<file path="src/rtl/regfile_wb_ctrl_pkg.sv">
// Shared types for the integer write-back path: register address, write-back entry
// and the write-port source select.
package orv32_wb_pkg;

  localparam int WB_WIDTH    = 32;
  localparam int WB_DEPTH    = 32;
  localparam int WB_DEPTHMSB = $clog2(WB_DEPTH) - 1;

  typedef logic [WB_DEPTHMSB:0] regaddr_t;
  typedef logic [WB_WIDTH-1:0]  regdata_t;

  localparam regaddr_t REG_ZERO = '0;

  typedef struct packed {
    regaddr_t rd;
    regdata_t data;
  } wb_entry_t;

  typedef enum logic [1:0] {
    SRC_NONE = 2'd0,
    SRC_LD   = 2'd1,
    SRC_FIFO = 2'd2,
    SRC_ALU  = 2'd3
  } wb_src_t;

  function automatic logic is_reg_zero(input regaddr_t a);
    return a == REG_ZERO;
  endfunction

endpackage

</file>
<file path="src/rtl/regfile_wb_ctrl_if.sv">
// Bundle of ALU, load, decode and register-file signals around the write-back controller.
// slave = controller view, master = environment view.
interface regfile_wb_ctrl_if #(
  parameter int WIDTH    = 32,
  parameter int DEPTHMSB = 4
);

  logic                     alu_valid;
  logic                     alu_ready;
  logic [DEPTHMSB:0]        alu_rd;
  logic [WIDTH-1:0]         alu_data;
  logic                     ld_issue_valid;
  logic [DEPTHMSB:0]        ld_issue_rd;
  logic                     ld_ret_valid;
  logic [DEPTHMSB:0]        ld_ret_rd;
  logic [WIDTH-1:0]         ld_ret_data;
  logic [1:0][DEPTHMSB:0]   dec_ra;
  logic [1:0]               dec_busy;
  logic [1:0]               dec_byp_valid;
  logic [1:0][WIDTH-1:0]    dec_byp_data;
  logic                     rf_we;
  logic [DEPTHMSB:0]        rf_wa;
  logic [WIDTH-1:0]         rf_wd;
  logic                     rf_wb_en;
  logic                     err;

  modport slave (
    input  alu_valid, alu_rd, alu_data,
    input  ld_issue_valid, ld_issue_rd,
    input  ld_ret_valid, ld_ret_rd, ld_ret_data,
    input  dec_ra,
    output alu_ready, dec_busy, dec_byp_valid, dec_byp_data,
    output rf_we, rf_wa, rf_wd, rf_wb_en, err
  );

  modport master (
    output alu_valid, alu_rd, alu_data,
    output ld_issue_valid, ld_issue_rd,
    output ld_ret_valid, ld_ret_rd, ld_ret_data,
    output dec_ra,
    input  alu_ready, dec_busy, dec_byp_valid, dec_byp_data,
    input  rf_we, rf_wa, rf_wd, rf_wb_en, err
  );

endinterface

</file>
<file path="src/rtl/regfile_wb_ctrl_skid_fifo.sv">
// Small skid FIFO holding ALU results that lost write-port arbitration; 0-cycle read of head.
// Push while full is dropped unless a pop frees the slot in the same cycle; head/tail exposed for bypass.
module wb_skid_fifo
  import orv32_wb_pkg::*;
#(
  parameter int FIFO_DEPTH = 2,
  localparam int PW        = $clog2(FIFO_DEPTH),
  localparam int CW        = PW + 1
) (
  input  logic            clk,
  input  logic            rst,
  input  logic            push,
  input  logic            pop,
  input  wb_entry_t       push_entry,
  output wb_entry_t       head,
  output wb_entry_t       tail,
  output logic            full,
  output logic            empty,
  output logic [CW-1:0]   count
);

  wb_entry_t       mem_q [FIFO_DEPTH];
  wb_entry_t       mem_d [FIFO_DEPTH];
  logic [PW-1:0]   wr_ptr_q, wr_ptr_d;
  logic [PW-1:0]   rd_ptr_q, rd_ptr_d;
  logic [CW-1:0]   count_q, count_d;
  logic [PW-1:0]   tail_idx;
  logic            do_push;
  logic            do_pop;

  assign full     = (count_q == CW'(FIFO_DEPTH));
  assign empty    = (count_q == '0);
  assign count    = count_q;
  assign tail_idx = wr_ptr_q - PW'(1);
  assign head     = mem_q[rd_ptr_q];
  assign tail     = mem_q[tail_idx];

  assign do_pop  = pop & ~empty;
  assign do_push = push & (~full | do_pop);

  always_comb begin
    mem_d    = mem_q;
    wr_ptr_d = wr_ptr_q;
    rd_ptr_d = rd_ptr_q;
    count_d  = count_q;
    if (do_push) begin
      mem_d[wr_ptr_q] = push_entry;
      wr_ptr_d        = wr_ptr_q + PW'(1);
    end
    if (do_pop) begin
      rd_ptr_d = rd_ptr_q + PW'(1);
    end
    case ({do_push, do_pop})
      2'b10:   count_d = count_q + CW'(1);
      2'b01:   count_d = count_q - CW'(1);
      default: count_d = count_q;
    endcase
  end

  always_ff @(posedge clk) begin
    if (rst) begin
      mem_q    <= '{default: '0};
      wr_ptr_q <= '0;
      rd_ptr_q <= '0;
      count_q  <= '0;
    end else begin
      mem_q    <= mem_d;
      wr_ptr_q <= wr_ptr_d;
      rd_ptr_q <= rd_ptr_d;
      count_q  <= count_d;
    end
  end

endmodule

</file>
<file path="src/rtl/regfile_wb_ctrl.sv">
// Write-back controller: merges load returns and ALU results onto the single RF write port, 1-cycle latency.
// Loads are never stalled; ALU backpressure via alu_ready = skid FIFO not full (ignores same-cycle pop).
module regfile_wb_ctrl
  import orv32_wb_pkg::*;
#(
  parameter int WIDTH      = WB_WIDTH,
  parameter int DEPTH      = WB_DEPTH,
  parameter int DEPTHMSB   = $clog2(DEPTH) - 1,
  parameter int FIFO_DEPTH = 2
) (
  input  logic                clk,
  input  logic                rst,
  regfile_wb_ctrl_if.slave    bus
);

  localparam int CW = $clog2(FIFO_DEPTH) + 1;

  logic                 alu_hs;
  logic                 fifo_push;
  logic                 fifo_pop;
  logic                 fifo_full;
  logic                 fifo_empty;
  logic [CW-1:0]        fifo_count;
  wb_entry_t            fifo_head;
  wb_entry_t            fifo_tail;
  wb_entry_t            alu_entry;
  wb_entry_t            ld_entry;
  wb_entry_t            win;
  wb_src_t              src;

  logic                 rf_we_q, rf_we_d;
  logic [DEPTHMSB:0]    rf_wa_q, rf_wa_d;
  logic [WIDTH-1:0]     rf_wd_q, rf_wd_d;
  logic [DEPTH-1:0]     sb_q, sb_d;
  logic                 err_q, err_d;

  logic [1:0]               byp_valid;
  logic [1:0][WIDTH-1:0]    byp_data;
  logic [1:0]               busy;

  assign bus.alu_ready = ~rst & (fifo_count < CW'(FIFO_DEPTH));
  assign alu_hs        = bus.alu_valid & bus.alu_ready;
  assign alu_entry     = '{rd: bus.alu_rd, data: bus.alu_data};
  assign ld_entry      = '{rd: bus.ld_ret_rd, data: bus.ld_ret_data};

  wb_skid_fifo #(
    .FIFO_DEPTH (FIFO_DEPTH)
  ) u_fifo (
    .clk        (clk),
    .rst        (rst),
    .push       (fifo_push),
    .pop        (fifo_pop),
    .push_entry (alu_entry),
    .head       (fifo_head),
    .tail       (fifo_tail),
    .full       (fifo_full),
    .empty      (fifo_empty),
    .count      (fifo_count)
  );

  // Load returns cannot stall, so they always win; queued ALU results keep program order ahead of new ones.
  always_comb begin
    src       = SRC_NONE;
    fifo_pop  = 1'b0;
    fifo_push = 1'b0;
    win       = '0;
    rf_we_d   = 1'b0;
    rf_wa_d   = rf_wa_q;
    rf_wd_d   = rf_wd_q;
    if (bus.ld_ret_valid) begin
      src = SRC_LD;
    end else if (!fifo_empty) begin
      src = SRC_FIFO;
    end else if (alu_hs) begin
      src = SRC_ALU;
    end
    fifo_pop  = (src == SRC_FIFO);
    fifo_push = alu_hs & (src != SRC_ALU);
    case (src)
      SRC_LD:   win = ld_entry;
      SRC_FIFO: win = fifo_head;
      SRC_ALU:  win = alu_entry;
      default:  win = '0;
    endcase
    if (src != SRC_NONE && !is_reg_zero(win.rd)) begin
      rf_we_d = 1'b1;
      rf_wa_d = win.rd;
      rf_wd_d = win.data;
    end
  end

  // Clear before set so an issue and return to the same rd in one cycle leaves it pending.
  always_comb begin
    sb_d = sb_q;
    if (bus.ld_ret_valid) begin
      sb_d[bus.ld_ret_rd] = 1'b0;
    end
    if (bus.ld_issue_valid && !is_reg_zero(bus.ld_issue_rd)) begin
      sb_d[bus.ld_issue_rd] = 1'b1;
    end
    sb_d[0] = 1'b0;
  end

  always_comb begin
    err_d = err_q;
    if (bus.ld_ret_valid && !is_reg_zero(bus.ld_ret_rd) && !sb_q[bus.ld_ret_rd]) begin
      err_d = 1'b1;
    end
    if (alu_hs && sb_q[bus.alu_rd]) begin
      err_d = 1'b1;
    end
    if (fifo_push && fifo_full) begin
      err_d = 1'b1;
    end
  end

  always_comb begin
    byp_valid = '0;
    byp_data  = '0;
    busy      = '0;
    for (int p = 0; p < 2; p++) begin
      if (!is_reg_zero(bus.dec_ra[p])) begin
        if (!fifo_empty && fifo_tail.rd == bus.dec_ra[p]) begin
          byp_valid[p] = 1'b1;
          byp_data[p]  = fifo_tail.data;
        end else if (!fifo_empty && fifo_head.rd == bus.dec_ra[p]) begin
          byp_valid[p] = 1'b1;
          byp_data[p]  = fifo_head.data;
        end else if (rf_we_q && rf_wa_q == bus.dec_ra[p]) begin
          byp_valid[p] = 1'b1;
          byp_data[p]  = rf_wd_q;
        end
        busy[p] = sb_q[bus.dec_ra[p]] & ~byp_valid[p];
      end
    end
  end

  always_ff @(posedge clk) begin
    if (rst) begin
      rf_we_q <= 1'b0;
      rf_wa_q <= '0;
      rf_wd_q <= '0;
      sb_q    <= '0;
      err_q   <= 1'b0;
    end else begin
      rf_we_q <= rf_we_d;
      rf_wa_q <= rf_wa_d;
      rf_wd_q <= rf_wd_d;
      sb_q    <= sb_d;
      err_q   <= err_d;
    end
  end

  assign bus.rf_we         = rf_we_q;
  assign bus.rf_wa         = rf_wa_q;
  assign bus.rf_wd         = rf_wd_q;
  assign bus.rf_wb_en      = rf_we_q;
  assign bus.err           = err_q;
  assign bus.dec_busy      = busy;
  assign bus.dec_byp_valid = byp_valid;
  assign bus.dec_byp_data  = byp_data;

endmodule

</file>
<file path="src/flat_wrapper.sv">
// flat-port wrapper written by rule: the top's interface ports become plain ports
module regfile_wb_ctrl_flat import orv32_wb_pkg::*;
#(
  parameter int WIDTH      = WB_WIDTH,
  parameter int DEPTH      = WB_DEPTH,
  parameter int DEPTHMSB   = $clog2(DEPTH) - 1,
  parameter int FIFO_DEPTH = 2
)
  (clk, rst, bus_alu_valid, bus_alu_rd, bus_alu_data, bus_ld_issue_valid, bus_ld_issue_rd, bus_ld_ret_valid, bus_ld_ret_rd, bus_ld_ret_data, bus_dec_ra, bus_alu_ready, bus_dec_busy, bus_dec_byp_valid, bus_dec_byp_data, bus_rf_we, bus_rf_wa, bus_rf_wd, bus_rf_wb_en, bus_err);
  regfile_wb_ctrl_if #(.WIDTH(WIDTH), .DEPTHMSB(DEPTHMSB)) bus_i ();
  input  logic clk;
  input  logic rst;
  input wire logic [$bits(bus_i.alu_valid)-1:0] bus_alu_valid;
  input wire logic [$bits(bus_i.alu_rd)-1:0] bus_alu_rd;
  input wire logic [$bits(bus_i.alu_data)-1:0] bus_alu_data;
  input wire logic [$bits(bus_i.ld_issue_valid)-1:0] bus_ld_issue_valid;
  input wire logic [$bits(bus_i.ld_issue_rd)-1:0] bus_ld_issue_rd;
  input wire logic [$bits(bus_i.ld_ret_valid)-1:0] bus_ld_ret_valid;
  input wire logic [$bits(bus_i.ld_ret_rd)-1:0] bus_ld_ret_rd;
  input wire logic [$bits(bus_i.ld_ret_data)-1:0] bus_ld_ret_data;
  input wire logic [$bits(bus_i.dec_ra)-1:0] bus_dec_ra;
  output wire logic [$bits(bus_i.alu_ready)-1:0] bus_alu_ready;
  output wire logic [$bits(bus_i.dec_busy)-1:0] bus_dec_busy;
  output wire logic [$bits(bus_i.dec_byp_valid)-1:0] bus_dec_byp_valid;
  output wire logic [$bits(bus_i.dec_byp_data)-1:0] bus_dec_byp_data;
  output wire logic [$bits(bus_i.rf_we)-1:0] bus_rf_we;
  output wire logic [$bits(bus_i.rf_wa)-1:0] bus_rf_wa;
  output wire logic [$bits(bus_i.rf_wd)-1:0] bus_rf_wd;
  output wire logic [$bits(bus_i.rf_wb_en)-1:0] bus_rf_wb_en;
  output wire logic [$bits(bus_i.err)-1:0] bus_err;
  assign bus_i.alu_valid = bus_alu_valid;
  assign bus_i.alu_rd = bus_alu_rd;
  assign bus_i.alu_data = bus_alu_data;
  assign bus_i.ld_issue_valid = bus_ld_issue_valid;
  assign bus_i.ld_issue_rd = bus_ld_issue_rd;
  assign bus_i.ld_ret_valid = bus_ld_ret_valid;
  assign bus_i.ld_ret_rd = bus_ld_ret_rd;
  assign bus_i.ld_ret_data = bus_ld_ret_data;
  assign bus_i.dec_ra = bus_dec_ra;
  assign bus_alu_ready = bus_i.alu_ready;
  assign bus_dec_busy = bus_i.dec_busy;
  assign bus_dec_byp_valid = bus_i.dec_byp_valid;
  assign bus_dec_byp_data = bus_i.dec_byp_data;
  assign bus_rf_we = bus_i.rf_we;
  assign bus_rf_wa = bus_i.rf_wa;
  assign bus_rf_wd = bus_i.rf_wd;
  assign bus_rf_wb_en = bus_i.rf_wb_en;
  assign bus_err = bus_i.err;
  regfile_wb_ctrl #(.WIDTH(WIDTH), .DEPTH(DEPTH), .DEPTHMSB(DEPTHMSB), .FIFO_DEPTH(FIFO_DEPTH)) u_core (.clk(clk), .rst(rst), .bus(bus_i));
endmodule
</file>
<file path="config.mk">
export PLATFORM = asap7
export DESIGN_NAME = regfile_wb_ctrl_flat
export DESIGN_NICKNAME = d
export VERILOG_FILES = /design/src/rtl/regfile_wb_ctrl_pkg.sv /design/src/rtl/regfile_wb_ctrl_if.sv /design/src/rtl/regfile_wb_ctrl_skid_fifo.sv /design/src/rtl/regfile_wb_ctrl.sv /design/src/flat_wrapper.sv
export SDC_FILE = /design/constraint.sdc
export NUM_CORES = 1
export LEC_CHECK = 0
export BUFFER_PORTS_ARGS = -buffer_cell BUFx2_ASAP7_75t_R
export CAP_MARGIN = 20
export CORE_UTILIZATION = 35
export CORNER = BC
export CTS_BUF_LIST = BUFx8_ASAP7_75t_R
export CTS_CLUSTER_SIZE = 8
export DETAILED_ROUTE_END_ITERATION = 10
export GPL_ROUTABILITY_DRIVEN = 0
export MAX_ROUTING_LAYER = M5
export PLACE_DENSITY_LB_ADDON = 0.12
export SYNTH_ARGS = -nofsm -noshare
export SYNTH_HDL_FRONTEND = slang
export SYNTH_SLANG_ARGS = --single-unit
</file>
<file path="constraint.sdc">
# times in ps, capacitances in fF
create_clock -name clk -period 680 [get_ports clk]
set_clock_uncertainty 10 [all_clocks]
set_input_delay 136 -clock clk [delete_from_list [all_inputs] [get_ports clk]]
set_output_delay 136 -clock clk [all_outputs]
set_load 0.5 [all_outputs]
</file>
==> results of run 1 <==
==> kinds of logic (layout without fill, tap and decap cells) <==
group / after synthesis / count (layout) / share of synthesized area (%)
xor+xnor: 29 / 29 / 2.86
flops: 148 / 148 / 26.6
compound gates: 546 / 546 / 38.8
simple gates: 404 / 404 / 22.3
buf+inv: 246 / 377 / 9.50
==> worst reg2reg max path: stages (launching register included) <==
cell	delay, ps
DFFHQNx1	85
INVx1	66
AO21x1	44
INVx1	10
AO222x2	64
NOR2x2	83
AO21x1	34
AND2x2	14
==> cells in the mapped netlist (all sizes together) <==
| cell type | number | area [µm²] |
|---|---|---|
| OA22 | 32 | 4.67 |
| NAND2 | 164 | 14.4 |
| XOR2 | 2 | 0.321 |
| AOI211 | 2 | 0.350 |
| OA211 | 189 | 22.0 |
| AOI22 | 1 | 0.146 |
| INV | 120 | 5.28 |
| AND3 | 24 | 2.10 |
| AO21 | 147 | 12.9 |
| NOR2 | 35 | 3.12 |
| DFFHQN | 148 | 43.2 |
| OR3 | 59 | 5.16 |
| OA21 | 50 | 5.10 |
| AND2 | 99 | 8.72 |
| OAI21 | 3 | 0.350 |
| NAND3 | 2 | 0.321 |
| OAI22 | 32 | 4.67 |
| AOI21 | 47 | 5.48 |
| AO221 | 5 | 0.729 |
| AOI221 | 1 | 0.204 |
| BUF | 126 | 10.2 |
| AND4 | 3 | 0.306 |
| AND5 | 2 | 0.408 |
| OR4 | 11 | 1.14 |
| OR5 | 2 | 0.233 |
| AO222 | 37 | 6.47 |
| XNOR2 | 27 | 4.33 |
| OR2 | 3 | 0.262 |
==> area by class of cell <==
type	count	area [µm²]	area share [%]
sequential	148	43.2	24.2
clock inverter	11	0.714	0.401
multi-input combinational	979	104	58.4
tap	158	4.61	2.58
inverter	120	5.28	2.96
clock buffer	21	3.67	2.06
timing repair buffer	225	16.8	9.42
==> stage by stage <==
stage / total power, mW / util, %
3_5_place_dp: 0.631 / 37.9
3_3_place_gp: 0.631 / 37.9
6_report: 0.900 / 38.9
2_1_floorplan: 0.580 / -
5_1_grt: 0.927 / 38.9
4_1_cts: 0.905 / 38.9
==> sequential cells by signal, summed over array words and instances, names as in the netlist <==
register,count
u_core.bus.rf_wa,5
u_core.u_fifo.mem_q,74
u_core.bus.err,1
u_core.sb_q,31
u_core.u_fifo.rd_ptr_q,1
u_core.bus.rf_wb_en,1
u_core.u_fifo.count,2
u_core.u_fifo.wr_ptr_q,1
u_core.bus.rf_wd,32
==> how the worst max path moves through the flow <==
stage | startpoint | to | cells after the start
final | u_core.u_fifo.rd_ptr_q | bus_dec_byp_data[17] | 8
after floorplan | bus_dec_ra[7] | bus_dec_byp_data[46] | 9
after detailed placement | bus_dec_ra[5] | bus_dec_byp_data[46] | 8
after global routing | u_core.u_fifo.rd_ptr_q | bus_dec_byp_data[20] | 8
after CTS | u_core.u_fifo.rd_ptr_q | bus_dec_byp_data[20] | 8
after global placement | bus_dec_ra[5] | bus_dec_byp_data[46] | 8
==> layer usage <==
layer | vias to the layer above | track usage [%] | share of wire (%)
M3 | 834 | 22.4 | 49
M2 | 7769 | 25.4 | 40
M7 | - | - | 0
M6 | 0 | - | 0
M1 | 5170 | - | -
M4 | 153 | 3.09 | 8.2
M5 | 0 | 2.92 | 3.0
==> power groups by stage <==
stage	clock network, mW	logic, mW	registers [mW]
floorplan	0	0.201	0.380
global placement	0	0.247	0.383
detailed placement	0	0.247	0.383
CTS	0.283	0.248	0.373
global route	0.294	0.258	0.374
finish	0.279	0.248	0.373
==> results.sh, run 1 <==
export IMPL_root_buffer="BUFx8"
export IMPL_cap_viol_max_count=0
export IMPL_pwr_share_comb_pct=27.5
export IMPL_cts_sinks=148
export IMPL_cts_tree="built"
export IMPL_grt_overflow_total=0
export IMPL_post_cts_resized=0
export IMPL_min_to="u_core.sb_q[1]"
export IMPL_peakVddDrop_uv=1830
export IMPL_netSwitchingFraction_pct=30.6
export IMPL_final_cell_mix="202 x BUFx2, 189 x OA211x2, 163 x NAND2x1"
export IMPL_grt_start_max_net_pins=87
export IMPL_path_class="register to output pin"
export IMPL_whs_ps=35.7
export IMPL_viasPerCell=8.38
export IMPL_worst_ep_arrival_time_ps=449
export IMPL_floorplan_die_width_um=23.5
export IMPL_max_stage_delay_ps=85
export IMPL_cp_common_cell="AOI21x1"
export IMPL_grt_use_total_pct=14.4
export IMPL_outcome="complete, no violations"
export IMPL_finalSetupViolCount=0
export IMPL_worst_pin_slew_ps=189
export IMPL_cts_setup_buffers=0
export IMPL_setup_tns_ps=0
export IMPL_netlist_instances=1373
export IMPL_p_sw_mw=0.276
export IMPL_rsz0062_at_grt="false"
export IMPL_fp_coreArea_um2=458
export IMPL_final_nets=1585
export IMPL_r2r_slack_ps=268
export IMPL_path_cells="INVx1 -> AOI21x1 -> XNOR2x2 -> OR4x1 -> OAI21x1 -> OA22x2 -> AOI21x1 -> BUFx2"
export IMPL_period_needed_ps=595
export IMPL_synth_distinct_cells=36
export IMPL_setup_ws_ps=85.5
export IMPL_hold_path_cell_count=2
export IMPL_grt_pass1_wl_um=7530
export IMPL_area_growth_pct=9.74
export IMPL_cts_hold_buf=0
export IMPL_crit_reg2reg_launch="u_core.u_fifo.rd_ptr_q"
export IMPL_wl_m2_um=2090
export IMPL_grt_pass1_vias=12231
export IMPL_p_seq_share_pct=41.5
export IMPL_yosysWarnings=1
export IMPL_ys_ff_latch=148
export IMPL_p_leak_nw=123
export IMPL_cts_buffers=17
export IMPL_finalWirelength_um=5220
export IMPL_dieArea_um2=554
export IMPL_final_common_cell="BUFx2"
export IMPL_worstSetupEndpointType="output pin"
export IMPL_slowest_stage="DFFHQNx1"
export IMPL_worstSetupStartpointType="register"
export IMPL_final_cells=1662
export IMPL_fp_row_count=79
export IMPL_drv_slew=0
export IMPL_drtPass1Iterations=4
export IMPL_wl_per_cell_um=3.14
export IMPL_yosysSeqAreaShare_pct=26.6
export IMPL_layout_drive_gt1_share_pct=46.7
export IMPL_worst_r2r_path_depth=7
export IMPL_p_per_area_nw_per_um2=5050
export IMPL_io_buffer_count=202
export IMPL_pre_cts_ws_ps=133
export IMPL_insertion_delay_ps=52
export IMPL_drc_errors=0
export IMPL_clk_pin_slew_ps=12
export IMPL_dp_cells=1630
export IMPL_maxSlewHeadroom_pct=40.8
export IMPL_diodes=0
export IMPL_fmax_mhz=1680
export IMPL_netlist_area_um2=162
export IMPL_synth_net_count=1467
export IMPL_critical_path_top_delay_family="compound AO/OA/AOI/OAI gates"
export IMPL_vias=13926
export IMPL_dr_first_iter_drc_count=279
export IMPL_placed_area_um2=174
export IMPL_route_m3_wl_um=2540
export IMPL_worstHoldPathType="register to register"
export IMPL_wl_m4_um=430
export IMPL_avgSynthCellArea_um2=0.118
export IMPL_fin_area_um2=178
export IMPL_clkPwrFrac_pct=31.0
export IMPL_crit_path_max_fanout=32
export IMPL_hold_start="u_core.sb_q[1]"
export IMPL_internal_power_mw=0.624
export IMPL_report_final_hold_viol_count=0
export IMPL_cts_buffer_depth=2
export IMPL_reg2reg_to="u_core.bus.rf_wa[2]"
export IMPL_htreeDepth=4
export IMPL_period_share_pct=87.4
export IMPL_path_buf_inv=2
export IMPL_required_ps=534
export IMPL_start_util_pct=35.4
export IMPL_hpwl_um=3580
export IMPL_ant_nets=0
export IMPL_ioPinCount=203
export IMPL_die_h_um=23.5
export IMPL_fill_cells=2385
(Power assumes the default switching activity.)
==> run 2, diff against run 1 <==
--- a/config.mk
+++ b/config.mk
@@ -7,7 +7,7 @@
 export LEC_CHECK = 0
 export BUFFER_PORTS_ARGS = -buffer_cell BUFx2_ASAP7_75t_R
 export CAP_MARGIN = 20
-export CORE_UTILIZATION = 35
+export CORE_UTILIZATION = 40
 export CORNER = BC
 export CTS_BUF_LIST = BUFx8_ASAP7_75t_R
 export CTS_CLUSTER_SIZE = 8
==> results.sh, run 2 (synthesis gave the netlist of run 1 again) <==
export IMPL_outcome="complete, no violations"
export IMPL_clk_pin_slew_ps=15
export IMPL_cap_viol_max_count=0
export IMPL_period_share_pct=89.1
export IMPL_cts_sinks=148
export IMPL_cts_hold_buf=0
export IMPL_final_common_cell="BUFx2"
export IMPL_crit_reg2reg_launch="u_core.u_fifo.wr_ptr_q"
export IMPL_slowest_stage="DFFHQNx1"
export IMPL_cp_common_cell="AO21x1"
export IMPL_final_cells=1646
export IMPL_vias=13940
export IMPL_grt_overflow_total=0
export IMPL_worst_r2r_path_depth=6
export IMPL_cts_setup_buffers=0
export IMPL_cts_buffer_depth=2
export IMPL_area_growth_pct=9.45
export IMPL_report_final_hold_viol_count=0
export IMPL_final_cell_mix="202 x BUFx2, 189 x OA211x2, 163 x NAND2x1"
export IMPL_reg2reg_to="u_core.u_fifo.mem_q[41]"
export IMPL_cts_buffers=17
export IMPL_p_seq_share_pct=41.7
export IMPL_io_buffer_count=202
export IMPL_root_buffer="BUFx8"
export IMPL_path_class="register to output pin"
export IMPL_worstHoldPathType="register to register"
export IMPL_p_sw_mw=0.279
export IMPL_clkPwrFrac_pct=30.7
export IMPL_ioPinCount=203
export IMPL_p_per_area_nw_per_um2=5030
export IMPL_required_ps=534
export IMPL_critical_path_top_delay_family="buffers and inverters"
export IMPL_fp_row_count=74
export IMPL_wl_m4_um=403
export IMPL_maxSlewHeadroom_pct=28.5
export IMPL_finalWirelength_um=4990
export IMPL_grt_pass1_vias=12247
export IMPL_top_register="u_core.u_fifo.mem_q"
export IMPL_die_h_um=22.2
export IMPL_r2r_slack_ps=265
export IMPL_htreeDepth=4
export IMPL_max_stage_delay_ps=81
export IMPL_peakVddDrop_uv=1740
export IMPL_insertion_delay_ps=50
export IMPL_drc_errors=0
export IMPL_drv_slew=0
export IMPL_drtPass1Iterations=4
export IMPL_placed_area_um2=173
export IMPL_viasPerCell=8.47
export IMPL_grt_use_total_pct=15.7
export IMPL_grt_start_max_net_pins=99
export IMPL_wl_m2_um=2050
export IMPL_diodes=0
export IMPL_route_m3_wl_um=2390
export IMPL_period_needed_ps=606
export IMPL_min_to="u_core.sb_q[1]"
export IMPL_finalSetupViolCount=0
export IMPL_setup_tns_ps=0
export IMPL_crit_path_max_fanout=25
export IMPL_hold_path_cell_count=2
export IMPL_worstSetupStartpointType="register"
export IMPL_ant_nets=0
export IMPL_wl_per_cell_um=3.03
export IMPL_worst_ep_arrival_time_ps=460
export IMPL_fin_area_um2=178
export IMPL_worstSetupEndpointType="output pin"
export IMPL_internal_power_mw=0.615
export IMPL_final_nets=1581
export IMPL_largest_reg_flops=74
export IMPL_fill_cells=2209
export IMPL_path_cells="INVx1 -> AO21x1 -> XNOR2x2 -> AND4x1 -> AND3x1 -> BUFx3 -> AO21x1 -> AOI21x1 -> BUFx2"
export IMPL_pwr_share_comb_pct=27.7
export IMPL_netSwitchingFraction_pct=31.2
export IMPL_start_util_pct=40.5
export IMPL_dieArea_um2=491
export IMPL_post_cts_resized=0
export IMPL_p_leak_nw=122
export IMPL_floorplan_die_width_um=22.2
export IMPL_path_buf_inv=3
export IMPL_dp_cells=1616
export IMPL_fmax_mhz=1650
export IMPL_worst_pin_slew_ps=229
export IMPL_cts_tree="built"
export IMPL_rsz0062_at_grt="false"
export IMPL_layout_drive_gt1_share_pct=46.6
export IMPL_hpwl_um=3380
export IMPL_grt_pass1_wl_um=7260
export IMPL_fp_coreArea_um2=401
export IMPL_dr_first_iter_drc_count=235
export IMPL_hold_start="u_core.sb_q[1]"
run 2: worst max path at each step:
stage / cells after the start / slack (ps) / from / endpoint
final: 9 / 74 / u_core.u_fifo.wr_ptr_q / bus_dec_byp_data[4]
after global routing: 9 / 55 / u_core.u_fifo.wr_ptr_q / bus_dec_byp_data[6]
after CTS: 9 / 70 / u_core.u_fifo.wr_ptr_q / bus_dec_byp_data[4]
after detailed placement: 8 / 124 / bus_dec_ra[5] / bus_dec_byp_data[49]
after global placement: 8 / 132 / bus_dec_ra[5] / bus_dec_byp_data[50]
after floorplan: 9 / 219 / bus_dec_ra[7] / bus_dec_byp_data[46]
run 2: tightest hold or removal path, stage by stage (launching register included):
cell and delay, ps:
DFFHQNx1 38, AO21x1 13, AOI21x1 6
run 2: routing by layer:
layer	global-route usage, %	part of all wire (%)	up-vias
M5	3.08	3.0	0
M1	-	-	5160
M6	-	0	0
M2	29.4	41	7755
M4	2.37	8.1	145
M3	24.0	48	880
M7	-	0	-
run 2: stage by stage:
step	util (%)	hold slack, ps	power, mW	setup slack [ps]
after global placement	43.2	35.3	0.629	132
after floorplan	-	34.2	0.580	219
after global routing	44.3	37.2	0.920	55.0
after detailed placement	43.2	35.6	0.629	124
final	44.3	36.0	0.894	73.8
after CTS	44.3	35.9	0.898	70.2
run 2: cell type report:
class                   instances  area [µm²]  area share, %
multi-input cells             979         104           58.5
repair buffers                221        16.5           9.28
inverters                     120        5.28           2.97
clock buffers                  19        3.32           1.87
well taps                     148        4.32           2.43
flip-flops and latches        148        43.2           24.3
clock inverters                11        1.17          0.656
run 2: power groups by stage:
stage	Combinational [mW]	Sequential (mW)	Clock [mW]
2_1_floorplan	0.201	0.380	0
3_3_place_gp	0.246	0.383	0
3_5_place_dp	0.246	0.383	0
4_1_cts	0.247	0.373	0.279
5_1_grt	0.258	0.373	0.288
6_report	0.248	0.373	0.274
==> run 3, diff against run 2 <==
--- a/config.mk
+++ b/config.mk
@@ -13,6 +13,7 @@
 export CTS_CLUSTER_SIZE = 8
 export DETAILED_ROUTE_END_ITERATION = 10
 export GPL_ROUTABILITY_DRIVEN = 0
+export HOLD_SLACK_MARGIN = 6.0
 export MAX_ROUTING_LAYER = M5
 export PLACE_DENSITY_LB_ADDON = 0.12
 export SYNTH_ARGS = -nofsm -noshare
==> constraint.sdc (replaced) <==
# times in ps, capacitances in fF
create_clock -name clk -period 680 [get_ports clk]
set_clock_uncertainty 10 [all_clocks]
set_input_delay 68 -clock clk [delete_from_list [all_inputs] [get_ports clk]]
set_output_delay 68 -clock clk [all_outputs]
set_load 0.5 [all_outputs]
==> results.sh, run 3 (synthesis gave the netlist of run 1 again) <==
export IMPL_final_common_cell="BUFx2"
export IMPL_cts_tree="built"
export IMPL_peakVddDrop_uv=1820
export IMPL_setup_tns_ps=0
export IMPL_grt_pass1_vias=12012
export IMPL_reg2reg_to="u_core.bus.rf_wd[6]"
export IMPL_fp_row_count=74
export IMPL_top_register="u_core.u_fifo.mem_q"
export IMPL_post_cts_resized=0
export IMPL_insertion_delay_ps=52
export IMPL_drv_slew=0
export IMPL_grt_use_total_pct=15.7
export IMPL_cts_buffers=17
export IMPL_fp_coreArea_um2=401
export IMPL_worst_r2r_path_depth=5
export IMPL_p_leak_nw=122
export IMPL_final_nets=1573
export IMPL_wl_per_cell_um=3.05
export IMPL_vias=14198
export IMPL_start_util_pct=40.5
export IMPL_finalWirelength_um=5000
export IMPL_cts_setup_buffers=0
export IMPL_report_final_hold_viol_count=0
export IMPL_hold_path_cell_count=2
export IMPL_grt_overflow_total=0
export IMPL_die_h_um=22.2
export IMPL_worstSetupStartpointType="register"
export IMPL_crit_path_max_fanout=66
export IMPL_layout_drive_gt1_share_pct=46.2
export IMPL_grt_start_max_net_pins=102
export IMPL_worst_ep_arrival_time_ps=450
export IMPL_period_share_pct=77.7
export IMPL_largest_reg_flops=74
export IMPL_dieArea_um2=491
export IMPL_fmax_mhz=1890
export IMPL_hpwl_um=3410
export IMPL_cts_hold_buf=0
export IMPL_drc_errors=0
export IMPL_min_to="u_core.u_fifo.mem_q[20]"
export IMPL_cts_sinks=148
export IMPL_worstHoldPathType="primary input to register"
export IMPL_power_total_mw=0.896
export IMPL_worst_pin_slew_ps=244
export IMPL_dr_first_iter_drc_count=380
export IMPL_outcome="complete, no violations"
export IMPL_p_per_area_nw_per_um2=5060
export IMPL_htreeDepth=4
export IMPL_area_growth_pct=9.01
export IMPL_floorplan_die_width_um=22.2
export IMPL_grt_pass1_wl_um=7230
export IMPL_crit_reg2reg_launch="u_core.u_fifo.count[0]"
export IMPL_diodes=0
export IMPL_cap_viol_max_count=0
export IMPL_drtPass1Iterations=4
export IMPL_period_needed_ps=528
export IMPL_clk_pin_slew_ps=17
export IMPL_maxSlewHeadroom_pct=23.8
export IMPL_ioPinCount=203
export IMPL_finalSetupViolCount=0
export IMPL_io_buffer_count=202
export IMPL_hold_start="bus_alu_data[20]"
export IMPL_r2r_slack_ps=269
export IMPL_cts_buffer_depth=2
export IMPL_path_class="register to output pin"
export IMPL_rsz0062_at_grt="false"
export IMPL_required_ps=602
export IMPL_final_cell_mix="202 x BUFx2, 189 x OA211x2, 163 x NAND2x1"
export IMPL_ant_nets=0
export IMPL_worstSetupEndpointType="output pin"
export IMPL_root_buffer="BUFx8"
export IMPL_viasPerCell=8.66
==> run 3: report_power, final <==
group	switching [mW]	internal [mW]
logic	0.123	0.127
registers	0.0177	0.353
clock network	0.148	0.127
==> run 3: worst max-delay path by stage <==
stage                           startpoint                   end  cells past startpoint  slack, ps
floorplan                    bus_dec_ra[7]  bus_dec_byp_data[46]                      9        355
global placement                       rst   u_core.bus.rf_wa[1]                      8        178
detailed placement                     rst   u_core.bus.rf_wa[0]                      8        172
CTS                 u_core.u_fifo.wr_ptr_q       bus_dec_busy[1]                      9        161
global route        u_core.u_fifo.wr_ptr_q  bus_dec_byp_data[48]                      8        142
finish              u_core.u_fifo.wr_ptr_q  bus_dec_byp_data[48]                      8        152
==> run 3: metal layers <==
layer	track usage, %	routed length (µm)
M6	-	0
M5	2.92	154
M3	23.7	2360
M7	-	0
M2	29.2	2050
M4	2.83	435
==> run 3: cell type report <==
cell class / instances / area (µm²)
clock inverters: 15 / 1.56
flip-flops and latches: 148 / 43.2
multi-input cells: 979 / 104
clock buffers: 17 / 2.97
well taps: 148 / 4.32
repair buffers: 213 / 15.7
inverters: 120 / 5.28
fillers: 2115 / 224
==> run 3: per-stage QoR <==
step | setup WS (ps) | hold WS, ps | cells | area (µm²) | utilization, %
global placement | 178 | 35.7 | 1608 | 173 | 43.0
CTS | 161 | 24.9 | 1640 | 177 | 44.1
finish | 152 | 27.3 | 1640 | 177 | 44.1
floorplan | 355 | 34.2 | 1373 | 162 | -
global route | 142 | 24.5 | 1640 | 177 | 44.1
detailed placement | 172 | 35.4 | 1608 | 173 | 43.0
==> run 3: worst max-delay path, stage by stage (launching register included) <==
cell and delay, ps:
DFFHQNx1 38, INVx1 56, BUFx3 41, AO21x1 25
XNOR2x2 23, AND2x2 15, AND5x2 103, OA211x2 45
BUFx2 14
